$ cat src/rtl/fpu_issue_ctrl_if.sv
// ============================================================================
// Module   : fpu_issue_ctrl_if
// Brief    : Core / shared-FPU / register-file signal bundle for fpu_issue_ctrl.
// Revision : 1.0
// ============================================================================
`default_nettype none

interface fpu_issue_ctrl_if;
  logic        issue_valid;
  logic [5:0]  issue_funct;
  logic [4:0]  issue_fd;
  logic        issue_ready;
  logic [2:0]  unit_op_sel;
  logic        unit_busy;
  logic [31:0] unit_z;
  logic        unit_aeqb;
  logic [7:0]  unit_status;
  logic        wb_valid;
  logic [4:0]  wb_fd;
  logic [31:0] wb_data;
  logic        cond_wr;
  logic        cond_val;
  logic        chk_valid;
  logic [4:0]  chk_fs;
  logic [4:0]  chk_ft;
  logic        hazard;
  logic        illegal;
  logic [7:0]  sticky_status;
  logic        status_clr;

  modport master (
    output issue_valid, issue_funct, issue_fd, unit_z, unit_aeqb, unit_status,
           chk_valid, chk_fs, chk_ft, status_clr,
    input  issue_ready, unit_op_sel, unit_busy, wb_valid, wb_fd, wb_data,
           cond_wr, cond_val, hazard, illegal, sticky_status
  );

  modport slave (
    input  issue_valid, issue_funct, issue_fd, unit_z, unit_aeqb, unit_status,
           chk_valid, chk_fs, chk_ft, status_clr,
    output issue_ready, unit_op_sel, unit_busy, wb_valid, wb_fd, wb_data,
           cond_wr, cond_val, hazard, illegal, sticky_status
  );
endinterface

`default_nettype wire

$ cat src/rtl/fpu_issue_ctrl.sv
// ============================================================================
// Module   : fpu_issue_ctrl
// Brief    : Multi-cycle issue/writeback sequencer for the shared FP32 unit.
// Revision : 1.0
// ============================================================================
`default_nettype none

module fpu_issue_ctrl #(
  parameter int LAT_ADD = 2,
  parameter int LAT_MUL = 3,
  parameter int LAT_DIV = 8
) (
  input  logic            clk,
  input  logic            rst_n,
  fpu_issue_ctrl_if.slave bus
);

  localparam int LAT_AM  = (LAT_ADD > LAT_MUL) ? LAT_ADD : LAT_MUL;
  localparam int LAT_MAX = (LAT_AM > LAT_DIV) ? LAT_AM : LAT_DIV;
  localparam int CW      = $clog2(LAT_MAX) + 1;

  localparam logic [2:0] OP_ADD = 3'd0;
  localparam logic [2:0] OP_SUB = 3'd1;
  localparam logic [2:0] OP_MUL = 3'd2;
  localparam logic [2:0] OP_DIV = 3'd3;
  localparam logic [2:0] OP_CMP = 3'd4;

  typedef enum logic [1:0] {
    S_IDLE = 2'd0,
    S_EXEC = 2'd1,
    S_WB   = 2'd2
  } state_t;

  state_t        state_q, state_d;
  logic [2:0]    op_q, op_d;
  logic [4:0]    fd_q, fd_d;
  logic [CW-1:0] cnt_q, cnt_d;
  logic [31:0]   result_q;
  logic          flag_q;
  logic [7:0]    sticky_q, sticky_d;
  logic          illegal_q, illegal_d;
  logic          capture;

  logic          dec_legal;
  logic [2:0]    dec_op;
  logic [CW-1:0] dec_lat;

  always_comb begin
    dec_legal = 1'b1;
    dec_op    = OP_ADD;
    dec_lat   = CW'(LAT_ADD);
    case (bus.issue_funct)
      6'h00: dec_op = OP_ADD;
      6'h01: dec_op = OP_SUB;
      6'h02: begin dec_op = OP_MUL; dec_lat = CW'(LAT_MUL); end
      6'h03: begin dec_op = OP_DIV; dec_lat = CW'(LAT_DIV); end
      6'h32: dec_op = OP_CMP;
      default: dec_legal = 1'b0;
    endcase
  end

  always_comb begin
    state_d   = state_q;
    op_d      = op_q;
    fd_d      = fd_q;
    cnt_d     = cnt_q;
    illegal_d = 1'b0;
    capture   = 1'b0;
    case (state_q)
      S_IDLE: begin
        if (bus.issue_valid) begin
          if (dec_legal) begin
            op_d    = dec_op;
            fd_d    = bus.issue_fd;
            cnt_d   = dec_lat;
            state_d = S_EXEC;
          end else begin
            illegal_d = 1'b1;
          end
        end
      end
      S_EXEC: begin
        cnt_d = cnt_q - CW'(1);
        if (cnt_q == CW'(1)) begin
          capture = 1'b1;
          state_d = S_WB;
        end
      end
      S_WB:    state_d = S_IDLE;
      default: state_d = S_IDLE;
    endcase
  end

  // Clear takes effect before the OR so a coinciding capture survives.
  always_comb begin
    sticky_d = bus.status_clr ? 8'h00 : sticky_q;
    if (capture) sticky_d = sticky_d | bus.unit_status;
  end

  always_ff @(posedge clk) begin
    if (!rst_n) begin
      state_q   <= S_IDLE;
      op_q      <= OP_ADD;
      fd_q      <= 5'd0;
      cnt_q     <= '0;
      result_q  <= 32'd0;
      flag_q    <= 1'b0;
      sticky_q  <= 8'h00;
      illegal_q <= 1'b0;
    end else begin
      state_q   <= state_d;
      op_q      <= op_d;
      fd_q      <= fd_d;
      cnt_q     <= cnt_d;
      sticky_q  <= sticky_d;
      illegal_q <= illegal_d;
      if (capture) begin
        result_q <= bus.unit_z;
        flag_q   <= bus.unit_aeqb;
      end
    end
  end

  // Every output is gated by rst_n so an aborted op can never write back.
  logic in_wb, is_cmp;
  assign in_wb  = rst_n && (state_q == S_WB);
  assign is_cmp = (op_q == OP_CMP);

  assign bus.issue_ready   = rst_n && (state_q == S_IDLE);
  assign bus.unit_busy     = rst_n && (state_q == S_EXEC);
  assign bus.unit_op_sel   = rst_n ? op_q : 3'd0;
  assign bus.wb_valid      = in_wb && !is_cmp;
  assign bus.wb_fd         = bus.wb_valid ? fd_q : 5'd0;
  assign bus.wb_data       = bus.wb_valid ? result_q : 32'd0;
  assign bus.cond_wr       = in_wb && is_cmp;
  assign bus.cond_val      = bus.cond_wr && flag_q;
  assign bus.illegal       = rst_n && illegal_q;
  assign bus.sticky_status = rst_n ? sticky_q : 8'h00;
  assign bus.hazard        = rst_n && bus.chk_valid && (state_q != S_IDLE) &&
                             (is_cmp || (bus.chk_fs == fd_q) || (bus.chk_ft == fd_q));

endmodule

`default_nettype wire
$ cat src/flat_wrapper.sv
// flat-port wrapper written by rule: the top's interface ports become plain ports
module fpu_issue_ctrl_flat 
#(
  parameter int LAT_ADD = 2,
  parameter int LAT_MUL = 3,
  parameter int LAT_DIV = 8
)
  (clk, rst_n, bus_issue_valid, bus_issue_funct, bus_issue_fd, bus_unit_z, bus_unit_aeqb, bus_unit_status, bus_chk_valid, bus_chk_fs, bus_chk_ft, bus_status_clr, bus_issue_ready, bus_unit_op_sel, bus_unit_busy, bus_wb_valid, bus_wb_fd, bus_wb_data, bus_cond_wr, bus_cond_val, bus_hazard, bus_illegal, bus_sticky_status);
  fpu_issue_ctrl_if bus_i ();
  input  logic clk;
  input  logic rst_n;
  input wire logic [$bits(bus_i.issue_valid)-1:0] bus_issue_valid;
  input wire logic [$bits(bus_i.issue_funct)-1:0] bus_issue_funct;
  input wire logic [$bits(bus_i.issue_fd)-1:0] bus_issue_fd;
  input wire logic [$bits(bus_i.unit_z)-1:0] bus_unit_z;
  input wire logic [$bits(bus_i.unit_aeqb)-1:0] bus_unit_aeqb;
  input wire logic [$bits(bus_i.unit_status)-1:0] bus_unit_status;
  input wire logic [$bits(bus_i.chk_valid)-1:0] bus_chk_valid;
  input wire logic [$bits(bus_i.chk_fs)-1:0] bus_chk_fs;
  input wire logic [$bits(bus_i.chk_ft)-1:0] bus_chk_ft;
  input wire logic [$bits(bus_i.status_clr)-1:0] bus_status_clr;
  output wire logic [$bits(bus_i.issue_ready)-1:0] bus_issue_ready;
  output wire logic [$bits(bus_i.unit_op_sel)-1:0] bus_unit_op_sel;
  output wire logic [$bits(bus_i.unit_busy)-1:0] bus_unit_busy;
  output wire logic [$bits(bus_i.wb_valid)-1:0] bus_wb_valid;
  output wire logic [$bits(bus_i.wb_fd)-1:0] bus_wb_fd;
  output wire logic [$bits(bus_i.wb_data)-1:0] bus_wb_data;
  output wire logic [$bits(bus_i.cond_wr)-1:0] bus_cond_wr;
  output wire logic [$bits(bus_i.cond_val)-1:0] bus_cond_val;
  output wire logic [$bits(bus_i.hazard)-1:0] bus_hazard;
  output wire logic [$bits(bus_i.illegal)-1:0] bus_illegal;
  output wire logic [$bits(bus_i.sticky_status)-1:0] bus_sticky_status;
  assign bus_i.issue_valid = bus_issue_valid;
  assign bus_i.issue_funct = bus_issue_funct;
  assign bus_i.issue_fd = bus_issue_fd;
  assign bus_i.unit_z = bus_unit_z;
  assign bus_i.unit_aeqb = bus_unit_aeqb;
  assign bus_i.unit_status = bus_unit_status;
  assign bus_i.chk_valid = bus_chk_valid;
  assign bus_i.chk_fs = bus_chk_fs;
  assign bus_i.chk_ft = bus_chk_ft;
  assign bus_i.status_clr = bus_status_clr;
  assign bus_issue_ready = bus_i.issue_ready;
  assign bus_unit_op_sel = bus_i.unit_op_sel;
  assign bus_unit_busy = bus_i.unit_busy;
  assign bus_wb_valid = bus_i.wb_valid;
  assign bus_wb_fd = bus_i.wb_fd;
  assign bus_wb_data = bus_i.wb_data;
  assign bus_cond_wr = bus_i.cond_wr;
  assign bus_cond_val = bus_i.cond_val;
  assign bus_hazard = bus_i.hazard;
  assign bus_illegal = bus_i.illegal;
  assign bus_sticky_status = bus_i.sticky_status;
  fpu_issue_ctrl #(.LAT_ADD(LAT_ADD), .LAT_MUL(LAT_MUL), .LAT_DIV(LAT_DIV)) u_core (.clk(clk), .rst_n(rst_n), .bus(bus_i));
endmodule
$ cat config.mk
export PLATFORM = ihp-sg13g2
export DESIGN_NAME = fpu_issue_ctrl_flat
export DESIGN_NICKNAME = d
export VERILOG_FILES = /design/src/rtl/fpu_issue_ctrl_if.sv /design/src/rtl/fpu_issue_ctrl.sv /design/src/flat_wrapper.sv
export SDC_FILE = /design/constraint.sdc
export NUM_CORES = 1
export LEC_CHECK = 0
export ABC_AREA = 1
export BUFFER_PORTS_ARGS = -buffer_cell sg13g2_buf_2
export CAP_MARGIN = 20
export CELL_PAD_IN_SITES_DETAIL_PLACEMENT = 0
export CELL_PAD_IN_SITES_GLOBAL_PLACEMENT = 2
export CORE_ASPECT_RATIO = 1.2
export CORE_MARGIN = 20
export CORE_UTILIZATION = 33
export DETAILED_ROUTE_END_ITERATION = 8
export MAX_ROUTING_LAYER = Metal4
export PLACE_DENSITY_LB_ADDON = 0.12
export SLEW_MARGIN = 20
export SYNTH_ARGS = -nofsm -noshare
export SYNTH_HDL_FRONTEND = slang
export SYNTH_SLANG_ARGS = --single-unit
export TNS_END_PERCENT = 20
$ cat constraint.sdc
create_clock -name clk -period 2.2 [get_ports clk]
set_clock_uncertainty 0.2 [all_clocks]
set_input_delay 0.44 -clock clk [delete_from_list [all_inputs] [get_ports clk]]
set_output_delay 0.44 -clock clk [all_outputs]
set_load 0.01 [all_outputs]
### Word-level counts from Yosys, hierarchy flattened

Cells that the tools add are included.

| storage, ports and cells | value |
|---|---|
| output and inout port bits | 55 |
| logic and storage cells | 64 |
| register bits | 56 |
| input bits | 67 |

| operators by class | value |
|---|---|
| multiplexer cells | 19 |
| bitwise gates (word level) | 1 |
| equal/unequal tests | 13 |
| reduce and logical (&&, ||, !) cells | 22 |
| add/subtract/negate cells | 1 |

Operators by type and width:

| cell | number |
|---|---|
| $mux W32 | 1 |
| $mux W8 | 3 |
| $pmux W4 S2 | 2 |
| $eq A6 B2 Y1 const B | 2 |
| $pmux W3 S4 | 1 |
| $reduce_and A3 Y1 | 4 |
| $eq A5 B5 Y1 | 2 |
| $logic_and A1 B1 Y1 | 10 |
| $mux W4 | 2 |
| $or A8 B8 Y8 | 1 |
| $eq A6 B1 Y1 const B | 1 |
| $eq A6 B6 Y1 const B | 1 |
| $logic_not A6 Y1 | 1 |
| $mux W2 | 3 |
| $mux W5 | 1 |
| $reduce_or A5 Y1 | 1 |
| $eq A4 B1 Y1 const B | 1 |
| $mux W1 | 4 |
| $ne A2 B1 Y1 const B | 2 |
| $pmux W2 S2 | 1 |
| $reduce_bool A2 Y1 | 2 |
| $sub A4 B1 Y4 const B | 1 |
| $eq A3 B3 Y1 const B | 1 |
| $mux W3 | 1 |
| other kinds (6) | 7 |

### Depth between registers and ports, before layout

Gate-level depths: netlist of the first run.

| depth | value |
|---|---|
| depth in word-level cells | 6 |
| gate-level depth with buffers | 9 |
| mapped depth without buffers | 8 |

### Least setup slack after synthesis of the first run

Ideal clock, no wire load.

| timing | value |
|---|---|
| kind | input -> output |
| start | in rst_n |
| end | out bus_wb_data[10] |
| arrival | 1026 ps |
| required time | 1560 ps |
| stages on the path | 6 |
| buffers on the path | 2 |
| setup slack | 534 ps |
| cell sequence | buf_8 nand3_1 a21oi_2 inv_2 buf_4 nor2_1 |

| on the way | value |
|---|---|
| longest elaborated chain between the ends | 3 |

Ends and longest elaborated chain:

| what | RTL line | source |
|---|---|---|
| start, declared | flat_wrapper.sv:11 | `input logic rst_n;` |
| $logic_and A1 B1 Y1 | fpu_issue_ctrl.sv:126 | `assign in_wb = rst_n && (state_q == S_WB);` |
| $logic_and A1 B1 Y1 | fpu_issue_ctrl.sv:132 | `assign bus.wb_valid = in_wb && !is_cmp;` |
| net bus_wb_valid | flat_wrapper.sv:25 | `output wire logic [$bits(bus_i.wb_valid)-1:0] bus_wb_valid;` |
| $mux W32 | fpu_issue_ctrl.sv:134 | `assign bus.wb_data = bus.wb_valid ? result_q : 32'd0;` |
| end, declared | flat_wrapper.sv:27 | `output wire logic [$bits(bus_i.wb_data)-1:0] bus_wb_data;` |

The timed path passes the listed nets, and every way through them passes these cells.

### Worst setup path after layout of the first run

| timing | value |
|---|---|
| start | in rst_n |
| end | out bus_wb_data[12] |

| on the way | value |
|---|---|
| longest elaborated chain between the ends | 3 |

Ends and longest elaborated chain:

| what | RTL line |
|---|---|
| $logic_and A1 B1 Y1 | fpu_issue_ctrl.sv:126 |
| $logic_and A1 B1 Y1 | fpu_issue_ctrl.sv:132 |
| $mux W32 | fpu_issue_ctrl.sv:134 |

No other way between the ends.

==> results of run 1 <==
metrics by stage:
stage	utilization (%)	power [uW]	cells
floorplan	-	1470	429
global placement	43.22	1524	557
detailed placement	43.22	1525	557
CTS	44.04	1889	566
global route	44.04	1936	566
finish	44.04	1867	566
per-layer routing:
| metal | track usage, % | share of wire [%] | vias to the layer above |
|---|---|---|---|
| Metal1 | - | - | 1539 |
| Metal2 | 15.60 | 57 | 1113 |
| Metal3 | 9.313 | 43 | 4 |
| Metal4 | 0 | 0.21 | 0 |
| Metal5 | - | 0 | - |
worst register-to-register path: stages (launching register included):
cell and delay (ns):
dfrbpq_1 0.22, nor4_2 0.21, nand2_2 0.19, buf_1 0.18, buf_1 0.17, o21ai_1 0.12, a21oi_1 0.05
worst max-delay path by stage:
stage	cells past startpoint	from	endpoint	slack [ns]
2_1_floorplan	6	rst_n	bus_wb_data[10]	0.53
3_3_place_gp	8	rst_n	bus_wb_data[12]	0.27
3_5_place_dp	8	rst_n	bus_wb_data[19]	0.18
4_1_cts	8	rst_n	bus_wb_data[19]	0.18
5_1_grt	8	rst_n	bus_wb_data[12]	0.06
6_report	8	rst_n	bus_wb_data[12]	0.21
where the power goes:
part	internal (uW)	switching, uW	total [uW]
logic	54.1	61.5	116
registers	1380	5.34	1390
clock network	151	210	362
total	1590	277	1870
cells by family (layout without fill, tap and decap cells):
group / count (synthesis) / count (layout)
AND/OR/NAND/NOR: 150 / 150
AO/OA/AOI/OAI: 80 / 80
buffers and inverters: 77 / 214
flip-flops: 56 / 56
XOR/XNOR: 10 / 10
other: 1 / 56
registers in the layout, summed over array words and instances, names as in the netlist:
signal            count
u_core.state_q        2
u_core.op_q           3
u_core.cnt_q          4
u_core.illegal_q      1
u_core.result_q      32
u_core.flag_q         1
u_core.fd_q           5
u_core.sticky_q       8
cell type report:
type | count | area, um^2 | share of cell area (%)
Tie cell | 56 | 406.4 | 5.838
Multi-Input combinational cell | 240 | 2068 | 29.71
Clock buffer | 9 | 130.6 | 1.876
Timing Repair Buffer | 147 | 1290 | 18.53
Inverter | 58 | 323.0 | 4.639
Sequential cell | 56 | 2743 | 39.41
cell usage after synthesis:
library cell,count,area [um^2]
a21oi_1,37,335.7
a21oi_2,1,14.52
buf_1,7,50.80
buf_2,2,18.14
buf_4,8,116.1
buf_8,2,47.17
dfrbpq_1,56,2743
inv_1,54,293.9
inv_2,4,29.03
nand2_1,41,297.6
nand2_2,3,32.66
nand2b_1,2,18.14
nand2b_2,1,14.52
nand3_1,7,63.50
nand4_1,1,10.89
nor2_1,69,500.8
nor2_2,2,21.77
nor2b_1,13,117.9
nor3_1,9,81.65
nor4_1,1,10.89
nor4_2,1,21.77
o21ai_1,42,381.0
tiehi,1,7.258
xnor2_1,4,58.06
xor2_1,6,87.09
==> results.json, run 1 <==
{
  "hpwlAfterDp_um": 10430,
  "numPortBuffers": 121,
  "area_delta_synth_final_pct": 29.54,
  "clock.fmax_ghz": 0.5026,
  "muxShareOfSynthArea_pct": 0,
  "drt-total-wl_um": 12240,
  "max_stage_delay_ns": 0.17,
  "hold_class": "register to register",
  "initial_core_util_pct": 34.00,
  "placed_area_mm2": 0.006831,
  "drv_slew": 0,
  "via_per_inst": 4.693,
  "grt_max_degree": 9,
  "io_pins": 122,
  "ant_nets": 0,
  "cts.sinks": 56,
  "wl_metal4_um": 26,
  "synth_comb_area_leader": "simple AND/OR/NAND/NOR gates",
  "ff2ff_path_depth": 6,
  "grt_pass1_wl_um": 18460,
  "final_area_mm2": 0.006962,
  "place_congestion": 0.6499,
  "final_nets": 635,
  "status": "finished clean",
  "layout_common_cells": "buf_2, nor2_1, dfrbpq_1, tiehi, inv_1",
  "drt_iter0_drc": 76,
  "drt-pass1-iter-count": 3,
  "first_global_vias": 2862,
  "cp_slowest_cell": "nand3_1",
  "fillers": 1038,
  "clockRootBuffer": "buf_4",
  "arrival_ns": 1.35,
  "r2r-start": "u_core.cnt_q[1]",
  "cp-start-kind": "input port",
  "cts_made_buffers": 9,
  "max-cap-violations": 0,
  "critPathTopFamily": "buffers and inverters",
  "grt.overflow.total": 0,
  "post-place-ws_ns": 0.1846,
  "n_tap_cell": 0,
  "die-area_mm2": 0.02814,
  "n_antenna_cell": 0,
  "setup_ws_ns": 0.2105,
  "yosysSeqAreaShare_pct": 51.05,
  "synth_compound_area_share_pct": 13.61,
  "synthSimpleGateAreaFrac_pct": 22.18,
  "drc": 0,
  "post_drt_wl_per_cell_um": 21.62,
  "clk_pin_slew_ns": 0.05,
  "synth_seq_cells": 56,
  "drt-metal2-wl_um": 6985,
  "core-area_mm2": 0.01581,
  "crit_fanout": 8,
  "track_usage_pct": 8.399,
  "rows": 36,
  "cp_common_cell": "buf_2",
  "tns_ns": 0,
  "mostFrequentLayoutCell": "buf_2",
  "crit_type": "input port to output port",
  "cp-end-kind": "output port",
  "tightest_slew_ns": 0.1847,
  "ff2ff_setup_slack_ns": 0.74,
  "cts_buffer_depth": 2,
  "vias": 2656,
  "drv_fanout": 0,
  "required_ns": 1.56,
  "peakVddDrop_v": 0.004099,
  "period_needed_ns": 1.990,
  "cts_setup_buffers": 0,
  "drive_above_1_share_pct": 25.44,
  "syn_inst": 374,
  "slew_headroom_pct": 92.63,
  "cts_resized": 0,
  "metal3RoutedLength_um": 5224,
  "rsz0062_at_grt": "no",
  "clk_latency_ns": 0.23,
  "path_buf_inv": 5,
  "path_cells": "buf_2 -> nand3_1 -> a21oi_2 -> inv_2 -> buf_2 -> buf_1 -> nor2_1 -> buf_2",
  "syn_area_per_cell_um2": 14.37,
  "ys_types": 25,
  "hold_buffers": 0,
  "power_density_mw_per_mm2": 268.1,
  "synthesis.area_mm2": 0.005374,
  "finalHoldViolations": 0,
  "synth_xor_area_share_pct": 2.701,
  "whs_ns": 0.09317,
  "r2r-end": "u_core.result_q[6]",
  "whs_endpoint": "u_core.result_q[31]",
  "die_w_um": 156.5,
  "die_h_um": 179.8,
  "p_leak_uw": 0.5711,
  "cts.htree.levels": 3,
  "grt_antenna_before_repair": 0,
  "finalSetupViolCount": 0,
  "hold-path-cell-count": 2,
  "cts_tree": "built",
  "fin_crit_sh_pct": 90.43,
  "yosys_warnings": 1,
  "hp-start": "u_core.result_q[31]"
}
Power figures use the tool's default switching activity.
==> inputs of run 2 (changes only) <==
--- a/config.mk
+++ b/config.mk
@@ -16,6 +16,7 @@
 export DETAILED_ROUTE_END_ITERATION = 8
 export MAX_ROUTING_LAYER = Metal4
 export PLACE_DENSITY_LB_ADDON = 0.12
+export RECOVER_POWER = 50
 export SLEW_MARGIN = 20
 export SYNTH_ARGS = -nofsm -noshare
 export SYNTH_HDL_FRONTEND = slang
==> run 2 against run 1 <==
Net effect: setup slack got worse by 0.0019 ns; wire length barely moved; cell count did not move; via count fell by 0.19%; clock power barely moved; sequential power barely moved; largest power group unchanged; register-to-register slack got worse by 0.23 ns; sequential share of layout area rose by 0.17 points.
==> results.json, run 2 (synthesis results as in run 1) <==
{
  "arrival_ns": 1.35,
  "io_pins": 122,
  "peakVddDrop_v": 0.004099,
  "hold_class": "register to register",
  "clk_pin_slew_ns": 0.05,
  "r2r-end": "u_core.result_q[6]",
  "cp_common_cell": "buf_2",
  "clk_latency_ns": 0.23,
  "finalHoldViolations": 0,
  "first_global_vias": 2862,
  "cts_resized": 0,
  "cp_slowest_cell": "nand3_1",
  "hpwlAfterDp_um": 10430,
  "layout_common_cells": "buf_2, nor2_1, inv_1",
  "cp-end-kind": "output port",
  "grt_antenna_before_repair": 0,
  "ff2ff_setup_slack_ns": 0.51,
  "drive_above_1_share_pct": 23.67,
  "drt-total-wl_um": 12250,
  "status": "finished clean",
  "period_needed_ns": 1.991,
  "n_antenna_cell": 0,
  "hp-start": "u_core.result_q[31]",
  "vias": 2651,
  "track_usage_pct": 8.399,
  "cts_tree": "built",
  "required_ns": 1.56,
  "cts.htree.levels": 3,
  "max_stage_delay_ns": 0.17,
  "grt_max_degree": 9,
  "post-place-ws_ns": 0.1846,
  "clockRootBuffer": "buf_4",
  "crit_fanout": 8,
  "area_delta_synth_final_pct": 29.00,
  "ff2ff_path_depth": 7,
  "die_h_um": 179.8,
  "crit_type": "input port to output port",
  "setup_ws_ns": 0.2085,
  "hold_buffers": 0,
  "cp-start-kind": "input port",
  "drc": 0,
  "drv_slew": 0,
  "power_density_mw_per_mm2": 269.0,
  "largest_register_ffs": 32,
  "p_leak_uw": 0.5722,
  "reg.largest.list": "u_core.result_q: 32 flops, u_core.sticky_q: 8 flops, u_core.fd_q: 5 flops",
  "drt_iter0_drc": 80,
  "initial_core_util_pct": 34.00,
  "grt.overflow.total": 0,
  "rows": 36,
  "numPortBuffers": 121,
  "final_core_util_pct": 43.86,
  "regMostFlops": "u_core.result_q",
  "grt_pass1_wl_um": 18460,
  "drt-pass1-iter-count": 4,
  "max-cap-violations": 0,
  "n_tap_cell": 0,
  "mostFrequentLayoutCell": "buf_2",
  "die_w_um": 156.5,
  "cts_buffer_depth": 2,
  "ant_nets": 0,
  "clock.fmax_ghz": 0.5021,
  "whs_ns": 0.09317,
  "fin_crit_sh_pct": 90.52,
  "dp.cells": 557,
  "finalNonFillerCells": 566,
  "cts.sinks": 56,
  "rsz0062_at_grt": "no",
  "via_per_inst": 4.684,
  "final_nets": 635,
  "tightest_slew_ns": 0.2508,
  "r2r-start": "u_core.state_q[1]",
  "cts_setup_buffers": 0,
  "drv_fanout": 0,
  "core-area_mm2": 0.01581,
  "slew_headroom_pct": 90.00,
  "finalSetupViolCount": 0,
  "whs_endpoint": "u_core.result_q[31]",
  "cts_made_buffers": 9,
  "path_cells": "buf_2 -> nand3_1 -> a21oi_2 -> inv_2 -> buf_2 -> buf_1 -> nor2_1 -> buf_2",
  "place_congestion": 0.6499,
  "hold-path-cell-count": 2,
  "tns_ns": 0,
  "die-area_mm2": 0.02814,
  "post_drt_wl_per_cell_um": 21.63
}
==> run 2: cell count changes in the layout (fill, tap and decap cells not counted), moves of 2 or more <==
cell and change:
buf_1 +2, inv_2 -3, inv_1 +3, nand2_2 -3
nand2_1 +3, buf_2 -2
==> run 2: metal layers <==
metal   vias to the layer above  wire [um]  GRT usage [%]  part of all wire (%)
Metal3                        4       5215          9.313                    43
Metal5                        -          0              -                     0
Metal4                        0         29              0                  0.24
Metal1                     1538          -              -                     -
Metal2                     1109       7000          15.60                    57
==> run 2: how the worst max path moves through the flow <==
stage	from	to	slack, ns	cells past startpoint
after global routing	rst_n	bus_wb_data[12]	0.06	8
after global placement	rst_n	bus_wb_data[12]	0.27	8
after detailed placement	rst_n	bus_wb_data[19]	0.18	8
final	rst_n	bus_wb_data[12]	0.21	8
after CTS	rst_n	bus_wb_data[19]	0.18	8
after floorplan	rst_n	bus_wb_data[10]	0.53	6
==> run 2: final cells by class <==
class                   count  area, um^2
fillers                  1038        8874
multi-input cells         240        2048
flip-flops and latches     56        2743
clock buffers               9       130.6
repair buffers            147        1286
tie cells                  56       406.4
inverters                  58       317.5
==> run 2: critical path: cells and delay by family <==
kind / cells / cell delay, ns
buffers and inverters: 5 / 0.55
and+or+nand+nor: 2 / 0.25
AOI/OAI and AO/OA: 1 / 0.11
==> run 2: stage by stage <==
step / total power (uW) / instance area (um^2)
after global placement: 1524 / 6831
after global routing: 1934 / 6933
after floorplan: 1470 / 5773
after CTS: 1889 / 6962
after detailed placement: 1525 / 6831
final: 1865 / 6933
==> run 2: report_power, final <==
| part | total, uW | switching (uW) | internal [uW] |
|---|---|---|---|
| Sequential | 1390 | 5.28 | 1380 |
| Clock | 362 | 211 | 151 |
| Combinational | 114 | 60.7 | 53.4 |
